[src/rtl/regfile_pkg.sv]
// Shared types and constants for the register-file arbiter.
package regfile_pkg;

  typedef enum logic [1:0] {
    StIdle,
    StIssue,
    StCapt,
    StResp
  } state_e;

  localparam logic [1:0] RW_NOP   = 2'b00;
  localparam logic [1:0] RW_WRITE = 2'b01;
  localparam logic [1:0] RW_READ  = 2'b10;

  // Encoding of last_grant / winner: which requester was served.
  localparam logic GNT_A = 1'b0;
  localparam logic GNT_B = 1'b1;

endpackage

[src/rtl/rr_arb2.sv]
// Two-way round-robin grant decision; purely combinational.
module rr_arb2
  import regfile_pkg::*;
(
  input  logic req_a,
  input  logic req_b,
  input  logic last_grant,
  output logic gnt_a,
  output logic gnt_b
);

  // On a tie the requester not served last time wins.
  assign gnt_a = req_a & (~req_b | (last_grant == GNT_B));
  assign gnt_b = req_b & (~req_a | (last_grant == GNT_A));

endmodule

[src/rtl/regfile_arbiter.sv]
// Arbitrates two requesters onto a single register-file port and returns
// acks and read data to the granted requester.
module regfile_arbiter
  import regfile_pkg::*;
#(
  parameter int unsigned DATA_W = 8,
  parameter int unsigned ADDR_W = 2
) (
  input  logic              clk,
  input  logic              rst,
  input  logic              req_a,
  input  logic              req_b,
  input  logic              wr_a,
  input  logic              wr_b,
  input  logic [ADDR_W-1:0] addr_a,
  input  logic [ADDR_W-1:0] addr_b,
  input  logic [DATA_W-1:0] wdata_a,
  input  logic [DATA_W-1:0] wdata_b,
  output logic              ack_a,
  output logic              ack_b,
  output logic [DATA_W-1:0] rdata_a,
  output logic [DATA_W-1:0] rdata_b,
  output logic              busy,
  output logic [1:0]        rf_read_write,
  output logic [ADDR_W-1:0] rf_rw_reg,
  output logic [DATA_W-1:0] rf_in,
  output logic              rf_reg_on,
  input  logic [DATA_W-1:0] rf_out
);

  state_e              state_q, state_d;
  logic                winner_q, winner_d;
  logic                wr_q, wr_d;
  logic                last_grant_q, last_grant_d;
  logic                rst_done_q, rst_done_d;
  logic                ack_a_q, ack_a_d;
  logic                ack_b_q, ack_b_d;
  logic [DATA_W-1:0]   rdata_a_q, rdata_a_d;
  logic [DATA_W-1:0]   rdata_b_q, rdata_b_d;
  logic [1:0]          rf_cmd_q, rf_cmd_d;
  logic [ADDR_W-1:0]   rf_reg_q, rf_reg_d;
  logic [DATA_W-1:0]   rf_in_q, rf_in_d;
  logic                rf_on_q, rf_on_d;
  logic                gnt_a, gnt_b;

  rr_arb2 u_rr_arb2 (
    .req_a      (req_a),
    .req_b      (req_b),
    .last_grant (last_grant_q),
    .gnt_a      (gnt_a),
    .gnt_b      (gnt_b)
  );

  always_comb begin
    state_d      = state_q;
    winner_d     = winner_q;
    wr_d         = wr_q;
    last_grant_d = last_grant_q;
    // Blocks granting on the first edge after reset release.
    rst_done_d   = 1'b1;
    ack_a_d      = 1'b0;
    ack_b_d      = 1'b0;
    rdata_a_d    = rdata_a_q;
    rdata_b_d    = rdata_b_q;
    rf_cmd_d     = rf_cmd_q;
    rf_reg_d     = rf_reg_q;
    rf_in_d      = rf_in_q;
    rf_on_d      = rf_on_q;

    unique case (state_q)
      StIdle: begin
        if (rst_done_q && (gnt_a || gnt_b)) begin
          winner_d     = gnt_b ? GNT_B : GNT_A;
          wr_d         = gnt_b ? wr_b : wr_a;
          last_grant_d = gnt_b ? GNT_B : GNT_A;
          // rf_reg/rf_in double as the latched addr/wdata for the transaction.
          rf_reg_d     = gnt_b ? addr_b : addr_a;
          rf_in_d      = gnt_b ? wdata_b : wdata_a;
          rf_cmd_d     = (gnt_b ? wr_b : wr_a) ? RW_WRITE : RW_READ;
          rf_on_d      = 1'b1;
          state_d      = StIssue;
        end
      end
      StIssue: begin
        if (wr_q) begin
          rf_cmd_d = RW_NOP;
          rf_on_d  = 1'b0;
          ack_a_d  = (winner_q == GNT_A);
          ack_b_d  = (winner_q == GNT_B);
          state_d  = StResp;
        end else begin
          state_d  = StCapt;
        end
      end
      StCapt: begin
        rf_cmd_d = RW_NOP;
        rf_on_d  = 1'b0;
        ack_a_d  = (winner_q == GNT_A);
        ack_b_d  = (winner_q == GNT_B);
        if (winner_q == GNT_B) begin
          rdata_b_d = rf_out;
        end else begin
          rdata_a_d = rf_out;
        end
        state_d  = StResp;
      end
      StResp: begin
        state_d = StIdle;
      end
      default: begin
        state_d = StIdle;
      end
    endcase
  end

  always_ff @(posedge clk or negedge rst) begin
    if (!rst) begin
      state_q      <= StIdle;
      winner_q     <= GNT_A;
      wr_q         <= 1'b0;
      last_grant_q <= GNT_B;
      rst_done_q   <= 1'b0;
      ack_a_q      <= 1'b0;
      ack_b_q      <= 1'b0;
      rdata_a_q    <= '0;
      rdata_b_q    <= '0;
      rf_cmd_q     <= RW_NOP;
      rf_reg_q     <= '0;
      rf_in_q      <= '0;
      rf_on_q      <= 1'b0;
    end else begin
      state_q      <= state_d;
      winner_q     <= winner_d;
      wr_q         <= wr_d;
      last_grant_q <= last_grant_d;
      rst_done_q   <= rst_done_d;
      ack_a_q      <= ack_a_d;
      ack_b_q      <= ack_b_d;
      rdata_a_q    <= rdata_a_d;
      rdata_b_q    <= rdata_b_d;
      rf_cmd_q     <= rf_cmd_d;
      rf_reg_q     <= rf_reg_d;
      rf_in_q      <= rf_in_d;
      rf_on_q      <= rf_on_d;
    end
  end

  assign ack_a         = ack_a_q;
  assign ack_b         = ack_b_q;
  assign rdata_a       = rdata_a_q;
  assign rdata_b       = rdata_b_q;
  assign busy          = (state_q != StIdle);
  assign rf_read_write = rf_cmd_q;
  assign rf_rw_reg     = rf_reg_q;
  assign rf_in         = rf_in_q;
  assign rf_reg_on     = rf_on_q;

endmodule
[config.mk]
export PLATFORM = ihp-sg13g2
export DESIGN_NAME = regfile_arbiter
export DESIGN_NICKNAME = d
export VERILOG_FILES = /design/src/rtl/regfile_pkg.sv /design/src/rtl/rr_arb2.sv /design/src/rtl/regfile_arbiter.sv
export SDC_FILE = /design/constraint.sdc
export NUM_CORES = 1
export LEC_CHECK = 0
export BUFFER_PORTS_ARGS = -buffer_cell sg13g2_buf_2
export CORE_MARGIN = 20
export CORE_UTILIZATION = 49
export DETAILED_ROUTE_END_ITERATION = 6
export GPL_ROUTABILITY_DRIVEN = 0
export PLACE_DENSITY = 0.81
export SLEW_MARGIN = 20
export SYNTH_ARGS = -nofsm -noshare
export SYNTH_HDL_FRONTEND = slang
export SYNTH_SLANG_ARGS = --single-unit
[constraint.sdc]
create_clock -name clk -period 1.4 [get_ports clk]
set_input_delay 0.28 -clock clk [delete_from_list [all_inputs] [get_ports clk]]
set_output_delay 0.28 -clock clk [all_outputs]
set_load 0.02 [all_outputs]
-- Word level (Yosys, flattened, before mapping)
Cells that the tools add are included.
- equal/unequal tests: 5
- muxes and demuxes: 18
- bitwise operators: 8
- reductions and logical operators: 9
- operators by type and width (operator ; count):
    $mux 2 ; 5
    $mux 8 ; 1
    $pmux 2 s4 ; 1
    $mux 1 ; 7
    $pmux 2 s3 ; 1
    $reduce_and 2->1 ; 3
    $eq 2x2->1 const B ; 2
    $ne 2x2->1 const B ; 2
    $not 1->1 ; 4
    $pmux 1 s2 ; 2
    $pmux 1 s3 ; 1
    $reduce_and 3->1 ; 1
    $reduce_bool 3->1 ; 1
    $and 1x1->1 ; 2
    $eq 2x1->1 const B ; 1
    $logic_not 2->1 ; 1
    $or 1x1->1 ; 2
    $reduce_bool 2->1 ; 1
    $logic_and 1x1->1 ; 1
    $logic_or 1x1->1 ; 1
- bits in registers: 37
- input bits: 34
- output and inout bits: 32
- word-level logic and storage cells: 53

-- Logic depth before layout (Yosys ltp)
Gate-level depths: netlist (run 1).
- depth after elaboration: 7
- depth in mapped cells: 5

-- Hierarchy
A second synthesis (run 1) with hierarchy kept.
- cells, all modules: 111
- area, all modules: 2879.4 um^2
- modules (own cells, without submodules) (module ; instances ; cells an instance ; area an instance (um^2)):
    regfile_arbiter ; 1 ; 107 ; 2846.8
    rr_arb2 ; 1 ; 4 ; 32.7

-- Worst setup path before layout (run 1)
Ideal clock, no wire load.
- path kind: input port to flip-flop
- from: in req_a
- to: reg rf_in_q[1], in the netlist rf_in[1]
- library setup time: 0.122 ns
- data arrival time: 0.931 ns
- data required time: 1.278 ns
- slack: 0.347 ns
- stages: 5
- path through: inv_2 > o21ai_1 > buf_8 > mux2_1 > mux2_1
- cells in the longest elaborated chain, start to end: 6
- elaborated cells between the ends (all ways): 8
- RTL lines (item ; RTL line ; text):
    start: declaration ; regfile_arbiter.sv:11 ; input logic req_a,
    $not 1->1 ; rr_arb2.sv:14 ; assign gnt_b = req_b & (~req_a | (last_grant == GNT_A));
    $or 1x1->1 ; rr_arb2.sv:14 ;
    $and 1x1->1 ; rr_arb2.sv:14 ;
    $logic_or 1x1->1 ; regfile_arbiter.sv:72 ; if (rst_done_q && (gnt_a || gnt_b)) begin
    $logic_and 1x1->1 ; regfile_arbiter.sv:72 ;
    $reduce_and 2->1 (no line) ; -- ;
    end signal: assignment ; regfile_arbiter.sv:143 ; rf_in_q <= rf_in_d;
    end: declaration ; regfile_arbiter.sv:42 ; logic [DATA_W-1:0] rf_in_q, rf_in_d;
Several ways; a longest one is shown, not always the timed one.
A chain may end at the register's enable or synchronous reset.

-- Worst setup path in the final report (run 1)
- from: reg state_q[1]
- to: reg rdata_a_q[7], in the netlist rdata_a[7]
- cells in the longest elaborated chain, start to end: 2
- RTL lines (item ; RTL line ; text):
    start: declaration ; regfile_arbiter.sv:31 ; state_e state_q, state_d;
    start signal: assignment ; regfile_arbiter.sv:118 ; state_q <= StIdle;
    start signal: assignment ; regfile_arbiter.sv:132 ; state_q <= state_d;
    $eq 2x2->1 ; regfile_arbiter.sv:70 ; unique case (state_q)
    $reduce_and 2->1 (no line) ; -- ;
    end signal: assignment ; regfile_arbiter.sv:139 ; rdata_a_q <= rdata_a_d;
    end: declaration ; regfile_arbiter.sv:38 ; logic [DATA_W-1:0] rdata_a_q, rdata_a_d;
No other way between the ends.

==> key figures, run 1 <==
Outcome
  • Outcome: complete, no violations

Worst hold path
  • Hold depth: 2
  • Worst Hold End: rdata_b[6]
  • Hold/Removal Path Class: in2reg
  • Hold Crit Start: rf_out[6]

Synthesis
  • Synth warn: 1
  • Post-synth cell types: 20
  • Yosys top cell area share: 64.5%
  • Synth area leader: dfrbpq_1
  • Syn nets: 139
  • Gate Count Post-Synth: 105
  • Synth Cell Area: 0.00281 mm2
  • Commonest cells post-synth: dfrbpq_1, mux2_1, nor2b_1, o21ai_1, mux2_2
  • Syn Area/Cell: 26.7 um2
  • Count leader, synth: dfrbpq_1
  • Synth area leaders: dfrbpq_1, mux2_1, mux2_2, nor2b_1, o21ai_1
  • #FFs+latches synth: 37
  • Post-synthesis sequential area ratio: 64.5%
  • Ys flop type: dfrbpq_1

Floorplan
  • Tapcell count: 0
  • Die X: 116 um
  • DIE AREA: 0.0134 mm2
  • Num rows: 19
  • Starting Density: 51.9%
  • Core area: 0.00541 mm2
  • # IOs: 66
  • Die Y: 116 um

Clocking
  • Setup Buffers After CTS: 0
  • Clk sinks: 37
  • H-tree Lvls: 3
  • Post-CTS Resized: 0
  • Worst-skew pair later-pin latency: 0.22 ns
  • CTS tree: done
  • Max clock buf depth: 2
  • CTS Root Cell: buf_4
  • Hold-fix buffers, CTS: 0
  • Worst-path clk slew: 0.04 ns
  • CTS buffer count: 9

STA
  • Max-fanout violation count: 0
  • Max frequency: 0.919 GHz
  • Worst Skew: 0.00172 ns
  • Endpoints failing hold: 0
  • RSZ-0062 raised after global routing: false
  • Setup WS post-layout: 0.312 ns
  • Pins Over Slew Limit: 0
  • Worst Max-Slew Pin Slew: 0.244 ns
  • Worst slew margin: 90.3%
  • Minimum clock period: 1.09 ns
  • Setup violators final: 0
  • Setup TNS: 0 ns
  • Tcrit/Tclk final: 77.7%

Global route
  • Overall routing resource usage: 5.81%
  • Pin count of the biggest net entering global routing: 9
  • Global-route wire length before repair: 8.27 mm
  • Congestion Overflow GR: 0
  • Initial antenna violation count: 0
  • Vias in the first global route: 1186

Worst setup path
  • Slowest-stage cell, CP: buf_1
  • Critical R2R Launch: state_q[1]
  • Crit path cell chain: nor2b_1, nor2b_1, buf_1, mux2_1
  • Max incr delay on CP: 0.23 ns
  • FF-to-FF End: rdata_a[7]
  • CP startpoint kind: flop
  • R2R cell count: 4
  • Crit path from: state_q[1]
  • Data required, critical path: 1.50 ns
  • Crit path DAT: 1.19 ns
  • Worst R2R Setup Slack: 0.31 ns
  • Worst Path Max Fanout: 8
  • Crit Path Category: reg2reg
  • Critical path's most frequent cell: nor2b_1
  • Setup crit end kind: flop

Cells and area
  • Fillers: 254
  • Synth-to-layout area growth: 27.3%
  • Diodes inserted: 0
  • # nets final: 222
  • Finished Layout Cells: 189
  • Share of cells above drive strength 1: 44.4%

Routing
  • DRC viols: 0
  • Final wirelength: 5.32 mm
  • DR WL/cell: 28.1 um
  • Via density per instance: 5.39
  • Pre-antenna DRT Iters: 3
  • Routed Antenna Nets: 0
  • DR iter-0 viols: 33
  • Via count: 1019

Power and ir drop
  • Pwr/cell area: 1120 mW/mm2
  • Design Power: 4.00 mW
  • Max VDD drop: 6.78 mV
  • Pleak: 140 nW

Job
  • Max-Cap Viols: 0

Placement
  • Dpl cells: 177
  • IO Port Bufs: 65
  • Post-DP HPWL: 4.37 mm
  • Place WS: 0.158 ns
==> metal layers <==
| layer | vias to the layer above | track usage (%) | routed length (um) |
|---|---|---|---|
| Metal1 | 563 | - | - |
| Metal2 | 454 | 12.9 | 2440 |
| Metal3 | 2 | 10.6 | 2870 |
| Metal4 | 0 | 0 | 3 |
| Metal5 | - | 0 | 0 |
==> through the flow <==
stage	area, um2	util [%]	hold slack (ns)
global placement	3430	63.4	0.286
global route	3580	66.1	0.242
detailed placement	3430	63.4	0.291
finish	3580	66.1	0.259
floorplan	2810	-	0.272
CTS	3580	66.1	0.255
==> layout by cell type (no fill, tap or decap) <==
cell,count
buf_2,68
dfrbpq_1,37
mux2_1,35
buf_4,9
buf_1,7
inv_1,5
nor2b_1,5
o21ai_1,5
mux2_2,4
a21o_1,2
nand2b_1,2
or2_1,2
nor2_1,1
and2_1,1
inv_2,1
nor2_2,1
a22oi_1,1
nand2_2,1
nand2_1,1
tiehi,1
==> worst max-delay path, delay by kind of cell, from the launching register on <==
kind          cells  cell delay (ns)
simple gates      2             0.31
buf+inv           1             0.23
mux               1             0.22
flops             1             0.21
==> area by class of cell <==
class,instances,area [um2],area share [%]
Sequential cell,37,1810,50.7
Clock buffer,9,131,3.65
Tie cell,1,7.26,0.203
Multi-Input combinational cell,61,924,25.8
Clock inverter,3,16.3,0.457
Inverter,3,18.1,0.507
Timing Repair Buffer,75,668,18.7
==> how the worst max path moves through the flow <==
stage | endpoint
after global placement | rf_in[6]
final | rdata_a[7]
after global routing | rdata_a[7]
after CTS | rdata_a[7]
after floorplan | rf_in[1]
after detailed placement | rf_in[3]
==> cell families after synthesis <==
| group | after synthesis | synth area share [%] |
|---|---|---|
| and+or+nand+nor | 14 | 4.52 |
| DFF | 37 | 64.5 |
| buffers and inverters | 6 | 2.33 |
| other | 1 | 0.258 |
| AOI/OAI and AO/OA | 8 | 2.91 |
| muxes | 39 | 25.5 |
==> report_power, final <==
part | internal, mW | total [mW] | switching (mW)
clock | 0.241 | 0.471 | 0.229
combinational | 0.649 | 1.25 | 0.597
sequential | 2.11 | 2.28 | 0.172
No activity file was read; power rests on OpenSTA's default activity.
==> run 2, diff against run 1 <==
--- a/config.mk
+++ b/config.mk
@@ -7,10 +7,10 @@
 export LEC_CHECK = 0
 export BUFFER_PORTS_ARGS = -buffer_cell sg13g2_buf_2
 export CORE_MARGIN = 20
-export CORE_UTILIZATION = 49
+export CORE_UTILIZATION = 44
 export DETAILED_ROUTE_END_ITERATION = 6
 export GPL_ROUTABILITY_DRIVEN = 0
-export PLACE_DENSITY = 0.81
+export PLACE_DENSITY = 0.77
 export SLEW_MARGIN = 20
 export SYNTH_ARGS = -nofsm -noshare
 export SYNTH_HDL_FRONTEND = slang
==> constraint.sdc (replaced) <==
create_clock -name clk -period 1 [get_ports clk]
set_input_delay 0.2 -clock clk [delete_from_list [all_inputs] [get_ports clk]]
set_output_delay 0.2 -clock clk [all_outputs]
set_load 0.02 [all_outputs]
==> run 2 against run 1 <==
Effect of this change:
- sequential share of layout area down 1.1 points
- clock skew is essentially flat
- maximum frequency up 18%
- via count is 1.2% higher
==> key figures, run 2 (synthesis gave the netlist of run 1 again) <==
Outcome
  • Outcome: complete, no violations

Clocking
  • Worst-path clk slew: 0.04 ns (about the same)
  • Worst-skew pair later-pin latency: 0.22 ns (about the same)
  • Max clock buf depth: 2 (unchanged)
  • CTS buffer count: 9 (unchanged)
  • H-tree Lvls: 3 (unchanged)
  • Hold-fix buffers, CTS: 0 (unchanged)
  • CTS Root Cell: buf_4
  • Clk sinks: 37 (unchanged)
  • CTS tree: done

Routing
  • Via count: 1031 (+1.2%)
  • DR WL/cell: 28.5 um (+1.3%)
  • DR iter-0 viols: 37 (+12%)
  • Pre-antenna DRT Iters: 3 (unchanged)
  • Routed Antenna Nets: 0 (unchanged)
  • Final wirelength: 5.53 mm (+4.0%)
  • DRC viols: 0 (unchanged)
  • Via density per instance: 5.31 (-1.4%)

STA
  • Setup violators final: 0 (unchanged)
  • Tcrit/Tclk final: 92.0% (+14 points)
  • Endpoints failing hold: 0 (unchanged)
  • Pins Over Slew Limit: 0 (unchanged)
  • Setup WS post-layout: 0.0800 ns (-0.232 ns)
  • Max-fanout violation count: 0 (unchanged)
  • RSZ-0062 raised after global routing: false
  • Worst slew margin: 91.4% (+1.1 points)
  • Max frequency: 1.09 GHz (+18%)
  • Worst Max-Slew Pin Slew: 0.216 ns (-0.0279 ns)
  • Minimum clock period: 0.920 ns (-0.168 ns)
  • Worst Skew: 0.00160 ns (-0.000120 ns)

Cells and area
  • Commonest non-fill, non-tap cell in the layout: buf_2
  • Most frequent cells in the layout: buf_2, dfrbpq_1, mux2_1
  • Share of cells above drive strength 1: 46.4% (+1.9 points)
  • Synth-to-layout area growth: 30.4%
  • # nets final: 227 (+2.3%)
  • Diodes inserted: 0 (unchanged)
  • Fillers: 297 (+17%)

Worst hold path
  • Hold Crit Start: rf_out[3]
  • Hold/Removal Path Class: in2reg
  • Hold depth: 2 (unchanged)

Global route
  • Global-route wire length before repair: 8.29 mm (+0.18%)
  • Initial antenna violation count: 0 (unchanged)
  • Overall routing resource usage: 5.58% (-0.23 points)
  • Congestion Overflow GR: 0 (unchanged)
  • Vias in the first global route: 1208 (+1.9%)
  • Pin count of the biggest net entering global routing: 9 (unchanged)

Floorplan
  • Core area: 0.00602 mm2 (+11%)
  • Starting Density: 46.6% (-5.3 points)
  • DIE AREA: 0.0144 mm2 (+7.4%)
  • Die Y: 120 um (+3.6%)
  • Num rows: 20 (+1)
  • Die X: 120 um (+3.6%)
  • # IOs: 66 (unchanged)
  • Tapcell count: 0 (unchanged)

Worst setup path
  • Data required, critical path: 1.09 ns (-0.41 ns)
  • FF-to-FF End: rf_read_write[1]
  • Crit path from: last_grant_q
  • Critical R2R Launch: last_grant_q
  • Crit Path Category: reg2reg
  • Worst Path Max Fanout: 4 (-4)
  • Setup crit end kind: flop
  • Crit path to: rf_read_write[1]
  • R2R cell count: 4 (unchanged)
  • CP startpoint kind: flop
  • Worst R2R Setup Slack: 0.08 ns (-0.23 ns)
  • Crit path DAT: 1.01 ns (-0.18 ns)

Job
  • Max-Cap Viols: 0 (unchanged)

Placement
  • IO Port Bufs: 65 (unchanged)
  • Post-DP HPWL: 4.53 mm (+3.7%)
  • Place WS: -0.0528 ns (-0.211 ns)

Power and ir drop
  • Pleak: 174 nW (+24%)
  • Design Power: 5.64 mW (+41%)
  • Max VDD drop: 12.0 mV (+77%)
  • Pwr/cell area: 1540 mW/mm2 (+38%)
## run 2: worst min-delay path by stage
stage	endpoint	slack, ns
finish	rdata_b[3]	0.18
global route	rdata_a[3]	0.15
CTS	rdata_b[3]	0.17
detailed placement	ack_a	0.30
global placement	rf_read_write[1]	0.28
floorplan	ack_a	0.27
## run 2: through the flow
step | cells | area, um2 | util (%) | TNS (ns) | hold WS [ns]
finish | 194 | 3660 | 60.8 | 0 | 0.175
global route | 194 | 3660 | 60.8 | 0 | 0.153
CTS | 193 | 3640 | 60.4 | 0 | 0.167
detailed placement | 181 | 3490 | 58.0 | -0.422 | 0.302
global placement | 181 | 3490 | 58.0 | 0 | 0.284
floorplan | 105 | 2810 | - | 0 | 0.272
## run 2: cell type report
class | count | area [um2] | area share, %
Sequential cell | 37 | 1810 | 49.6
Multi-Input combinational cell | 61 | 927 | 25.3
Timing Repair Buffer | 80 | 748 | 20.4
Clock buffer | 9 | 131 | 3.57
Inverter | 3 | 18.1 | 0.496
Clock inverter | 3 | 16.3 | 0.446
Tie cell | 1 | 7.26 | 0.198
## run 2: what timing repair did
action	in CTS	in global routing
setup buffers	0	1
hold endpoints to repair	0	0
setup endpoints to repair	0	24
resized for setup	0	4
## run 2: metal layers
metal   track usage [%]  wire, um  vias up
Metal3             9.88      2820        4
Metal2             12.8      2700      455
Metal1                -         -      572
Metal5                0         0        -
Metal4                0        15        0
## run 2: where the power goes
part           internal, mW  switching, mW  total, mW
sequential             2.96          0.240       3.20
clock                 0.338          0.315      0.653
combinational         0.951          0.835       1.79
## run 2: worst max-delay path: stages, from the launching register on
cell and delay (ns):
dfrbpq_2 0.19, o21ai_1 0.15, buf_2 0.15, mux2_2 0.20
o21ai_1 0.10
==> run 3, diff against run 2 <==
--- a/config.mk
+++ b/config.mk
@@ -10,8 +10,10 @@
 export CORE_UTILIZATION = 44
 export DETAILED_ROUTE_END_ITERATION = 6
 export GPL_ROUTABILITY_DRIVEN = 0
-export PLACE_DENSITY = 0.77
+export PLACE_DENSITY = 0.76
+export REMOVE_ABC_BUFFERS = 1
 export SLEW_MARGIN = 20
 export SYNTH_ARGS = -nofsm -noshare
 export SYNTH_HDL_FRONTEND = slang
+export SYNTH_HIERARCHICAL = 1
 export SYNTH_SLANG_ARGS = --single-unit
==> run 3 against run 2 <==
Effect of this change:
- non-clock buffer count up 4
- power rose by 3.4%
- count of clock-buffer cells in the layout unchanged
- highest routed layer unchanged
- sequential power up 1%
- critical path type unchanged
- first-iteration DRC count up 35%
- sequential share of layout area is 1.5 points lower
- sequential cell count did not move
- largest cell class unchanged
- via count increased by 7.7%
- critical endpoint is now rf_read_write[0]
- core utilization rose by 1.1 points
- routed wire length grew 6.4%
- critical path depth rose by 3
==> key figures, run 3 <==
STA
  • Max-fanout violation count: 0 (unchanged)
  • Worst Max-Slew Pin Slew: 0.201 ns (-0.0153 ns)
  • Minimum clock period: 0.986 ns (+0.0657 ns)
  • RSZ-0062 raised after global routing: true
  • Setup violators final: 0 (unchanged)
  • Pins Over Slew Limit: 0 (unchanged)
  • Worst Skew: 0.00384 ns (+0.00224 ns)
  • Endpoints failing hold: 0 (unchanged)
  • Worst slew margin: 92.0% (+0.61 points)
  • Max frequency: 1.01 GHz (-6.7%)
  • Tcrit/Tclk final: 98.6% (+6.6 points)
  • WHS: 0.174 ns (-0.00104 ns)

Routing
  • Routed Metal2 length: 2.97 mm (+9.9%)
  • DR iter-0 viols: 50 (+35%)
  • Pre-antenna DRT Iters: 4 (+1)
  • Metal3 routed WL: 2.89 mm (+2.6%)
  • Routed Antenna Nets: 0 (unchanged)
  • DR WL/cell: 28.8 um (+1.2%)
  • Via count: 1110 (+7.7%)
  • Metal4 WL: 29 um (+93%)
  • Via density per instance: 5.44 (+2.4%)
  • Final wirelength: 5.89 mm (+6.4%)
  • DRC viols: 0 (unchanged)

Power and ir drop
  • Max VDD drop: 11.5 mV (-3.7%)
  • Pleak: 170 nW (-2.1%)
  • Design Power: 5.84 mW (+3.4%)
  • Pwr/cell area: 1550 mW/mm2 (+0.35%)

Clocking
  • H-tree Lvls: 3 (unchanged)
  • Worst-path clk slew: 0.04 ns (about the same)
  • Hold-fix buffers, CTS: 0 (unchanged)
  • Clk sinks: 37 (unchanged)
  • Max clock buf depth: 2 (unchanged)
  • Worst-skew pair later-pin latency: 0.22 ns (about the same)
  • CTS buffer count: 9 (unchanged)
  • CTS tree: done
  • CTS Root Cell: buf_4

Worst setup path
  • Crit path from: last_grant_q
  • Crit path DAT: 1.10 ns (+0.09 ns)
  • FF-to-FF End: rf_read_write[0]
  • Setup crit end kind: flop
  • Data required, critical path: 1.11 ns (+0.02 ns)
  • Crit Path Category: reg2reg
  • CP startpoint kind: flop
  • Worst Path Max Fanout: 2 (-2)
  • Critical R2R Launch: last_grant_q
  • Crit path to: rf_read_write[0]
  • Worst R2R Setup Slack: 0.01 ns (-0.07 ns)
  • R2R cell count: 7 (+3)

Global route
  • Global-route wire length before repair: 8.63 mm (+4.2%)
  • Overall routing resource usage: 5.78% (+0.19 points)
  • Vias in the first global route: 1256 (+4.0%)
  • Pin count of the biggest net entering global routing: 9 (unchanged)
  • Initial antenna violation count: 0 (unchanged)
  • Congestion Overflow GR: 0 (unchanged)

Job
  • Max-Cap Viols: 0 (unchanged)

Worst hold path
  • Hold depth: 2 (unchanged)
  • Hold/Removal Path Class: in2reg

Synthesis
  • Synth area leader: dfrbpq_1
  • Commonest cells post-synth: mux2_1, dfrbpq_1, inv_1
  • Syn Area/Cell: 25.9 um2 (-3.0%)
  • Post-synthesis sequential area ratio: 62.9% (-1.6 points)
  • #FFs+latches synth: 37 (unchanged)
  • Gate Count Post-Synth: 111 (+5.7%)
  • Yosys top cell area share: 62.9% (-1.6 points)
  • Ys flop type: dfrbpq_1
  • Count leader, synth: mux2_1
  • Synth Cell Area: 0.00288 mm2 (+2.5%)
  • Synth warn: 4 (+3)
  • Post-synth cell types: 24 (+20%)
  • Synth area leaders: dfrbpq_1, mux2_1, mux2_2, nor2b_1, inv_1

Cells and area
  • # nets final: 237 (+4.4%)
  • Final Cell Area: 0.00377 mm2 (+3.1%)
  • Share of cells above drive strength 1: 44.1% (-2.3 points)
  • Finished Layout Cells: 204 (+5.2%)
  • Diodes inserted: 0 (unchanged)
  • Synth-to-layout area growth: 31.1%
  • Most frequent cells in the layout: buf_2, mux2_1, dfrbpq_1
  • Commonest non-fill, non-tap cell in the layout: buf_2

Floorplan
  • Starting Density: 47.2% (+0.61 points)
  • Num rows: 20 (unchanged)
  • Die Y: 121 um (+0.83%)
  • Core area: 0.00610 mm2 (+1.2%)
  • # IOs: 66 (unchanged)
  • DIE AREA: 0.0146 mm2 (+1.7%)
  • Die X: 121 um (+0.83%)
  • Tapcell count: 0 (unchanged)

Placement
  • Post-DP HPWL: 4.77 mm (+5.2%)
  • Placed cell areas: 0.00360 mm2 (+3.0%)
  • IO Port Bufs: 65 (unchanged)
  • Dpl cells: 190 (+5.0%)

Outcome
  • Outcome: complete, no violations
==> run 3: worst min path at each step <==
stage / startpoint / to / slack (ns)
finish: rf_out[2] / rdata_a[2] / 0.17
global route: rf_out[7] / rdata_a[7] / 0.16
CTS: rf_out[4] / rdata_a[4] / 0.17
detailed placement: winner_q / ack_a / 0.31
global placement: winner_q / ack_a / 0.30
floorplan: winner_q / ack_a / 0.28
==> run 3: logic make-up (layout without fill, tap and decap cells) <==
family,after synthesis,count (layout),synth area share (%)
simple gates,17,17,5.67
buf+inv,8,101,2.33
compound gates,6,6,2.27
flops,37,37,62.9
mux,41,41,26.0
other cells,1,1,0.252
xor+xnor,1,1,0.504
==> run 3: stage by stage <==
step	TNS (ns)	util, %	worst slack [ns]
after CTS	-0.00591	61.5	-0.00591
after global routing	-0.521	61.9	-0.0563
final	0	61.9	0.0143
after detailed placement	-0.518	59.0	-0.0672
after floorplan	-9.27	-	-0.589
after global placement	-0.100	59.0	-0.0217
==> run 3: area by class of cell <==
| type | instances | area [um2] |
|---|---|---|
| clock buffer | 9 | 131 |
| fill | 319 | 2320 |
| sequential | 37 | 1810 |
| inverter | 5 | 29.0 |
| multi-input combinational | 65 | 996 |
| tie | 1 | 7.26 |
| clock inverter | 3 | 16.3 |
| timing repair buffer | 84 | 780 |
==> run 3: metal layers <==
layer / vias up / global-route usage (%) / part of all wire (%)
Metal1: 608 / - / -
Metal4: 0 / 0 / 0.49
Metal3: 8 / 9.63 / 49
Metal5: - / 0 / 0
Metal2: 494 / 14.0 / 50
==> run 3: repair_timing <==
item	CTS	global route
endpoints found under the hold margin	0	0
setup endpoints to repair	18	23
pin swaps	3	3
setup buffers	0	2
resized for setup	4	2
==> run 3: power by group <==
part           internal [mW]  switching [mW]
sequential              2.98           0.258
combinational           1.02           0.905
clock                  0.338           0.332
==> run 3: critical path, stage by stage (launching register included) <==
cell      delay [ns]
dfrbpq_2        0.19
inv_2           0.03
nand2b_1        0.07
and2_1          0.07
o21ai_1         0.13
buf_2           0.12
mux2_1          0.15
a21o_1          0.11
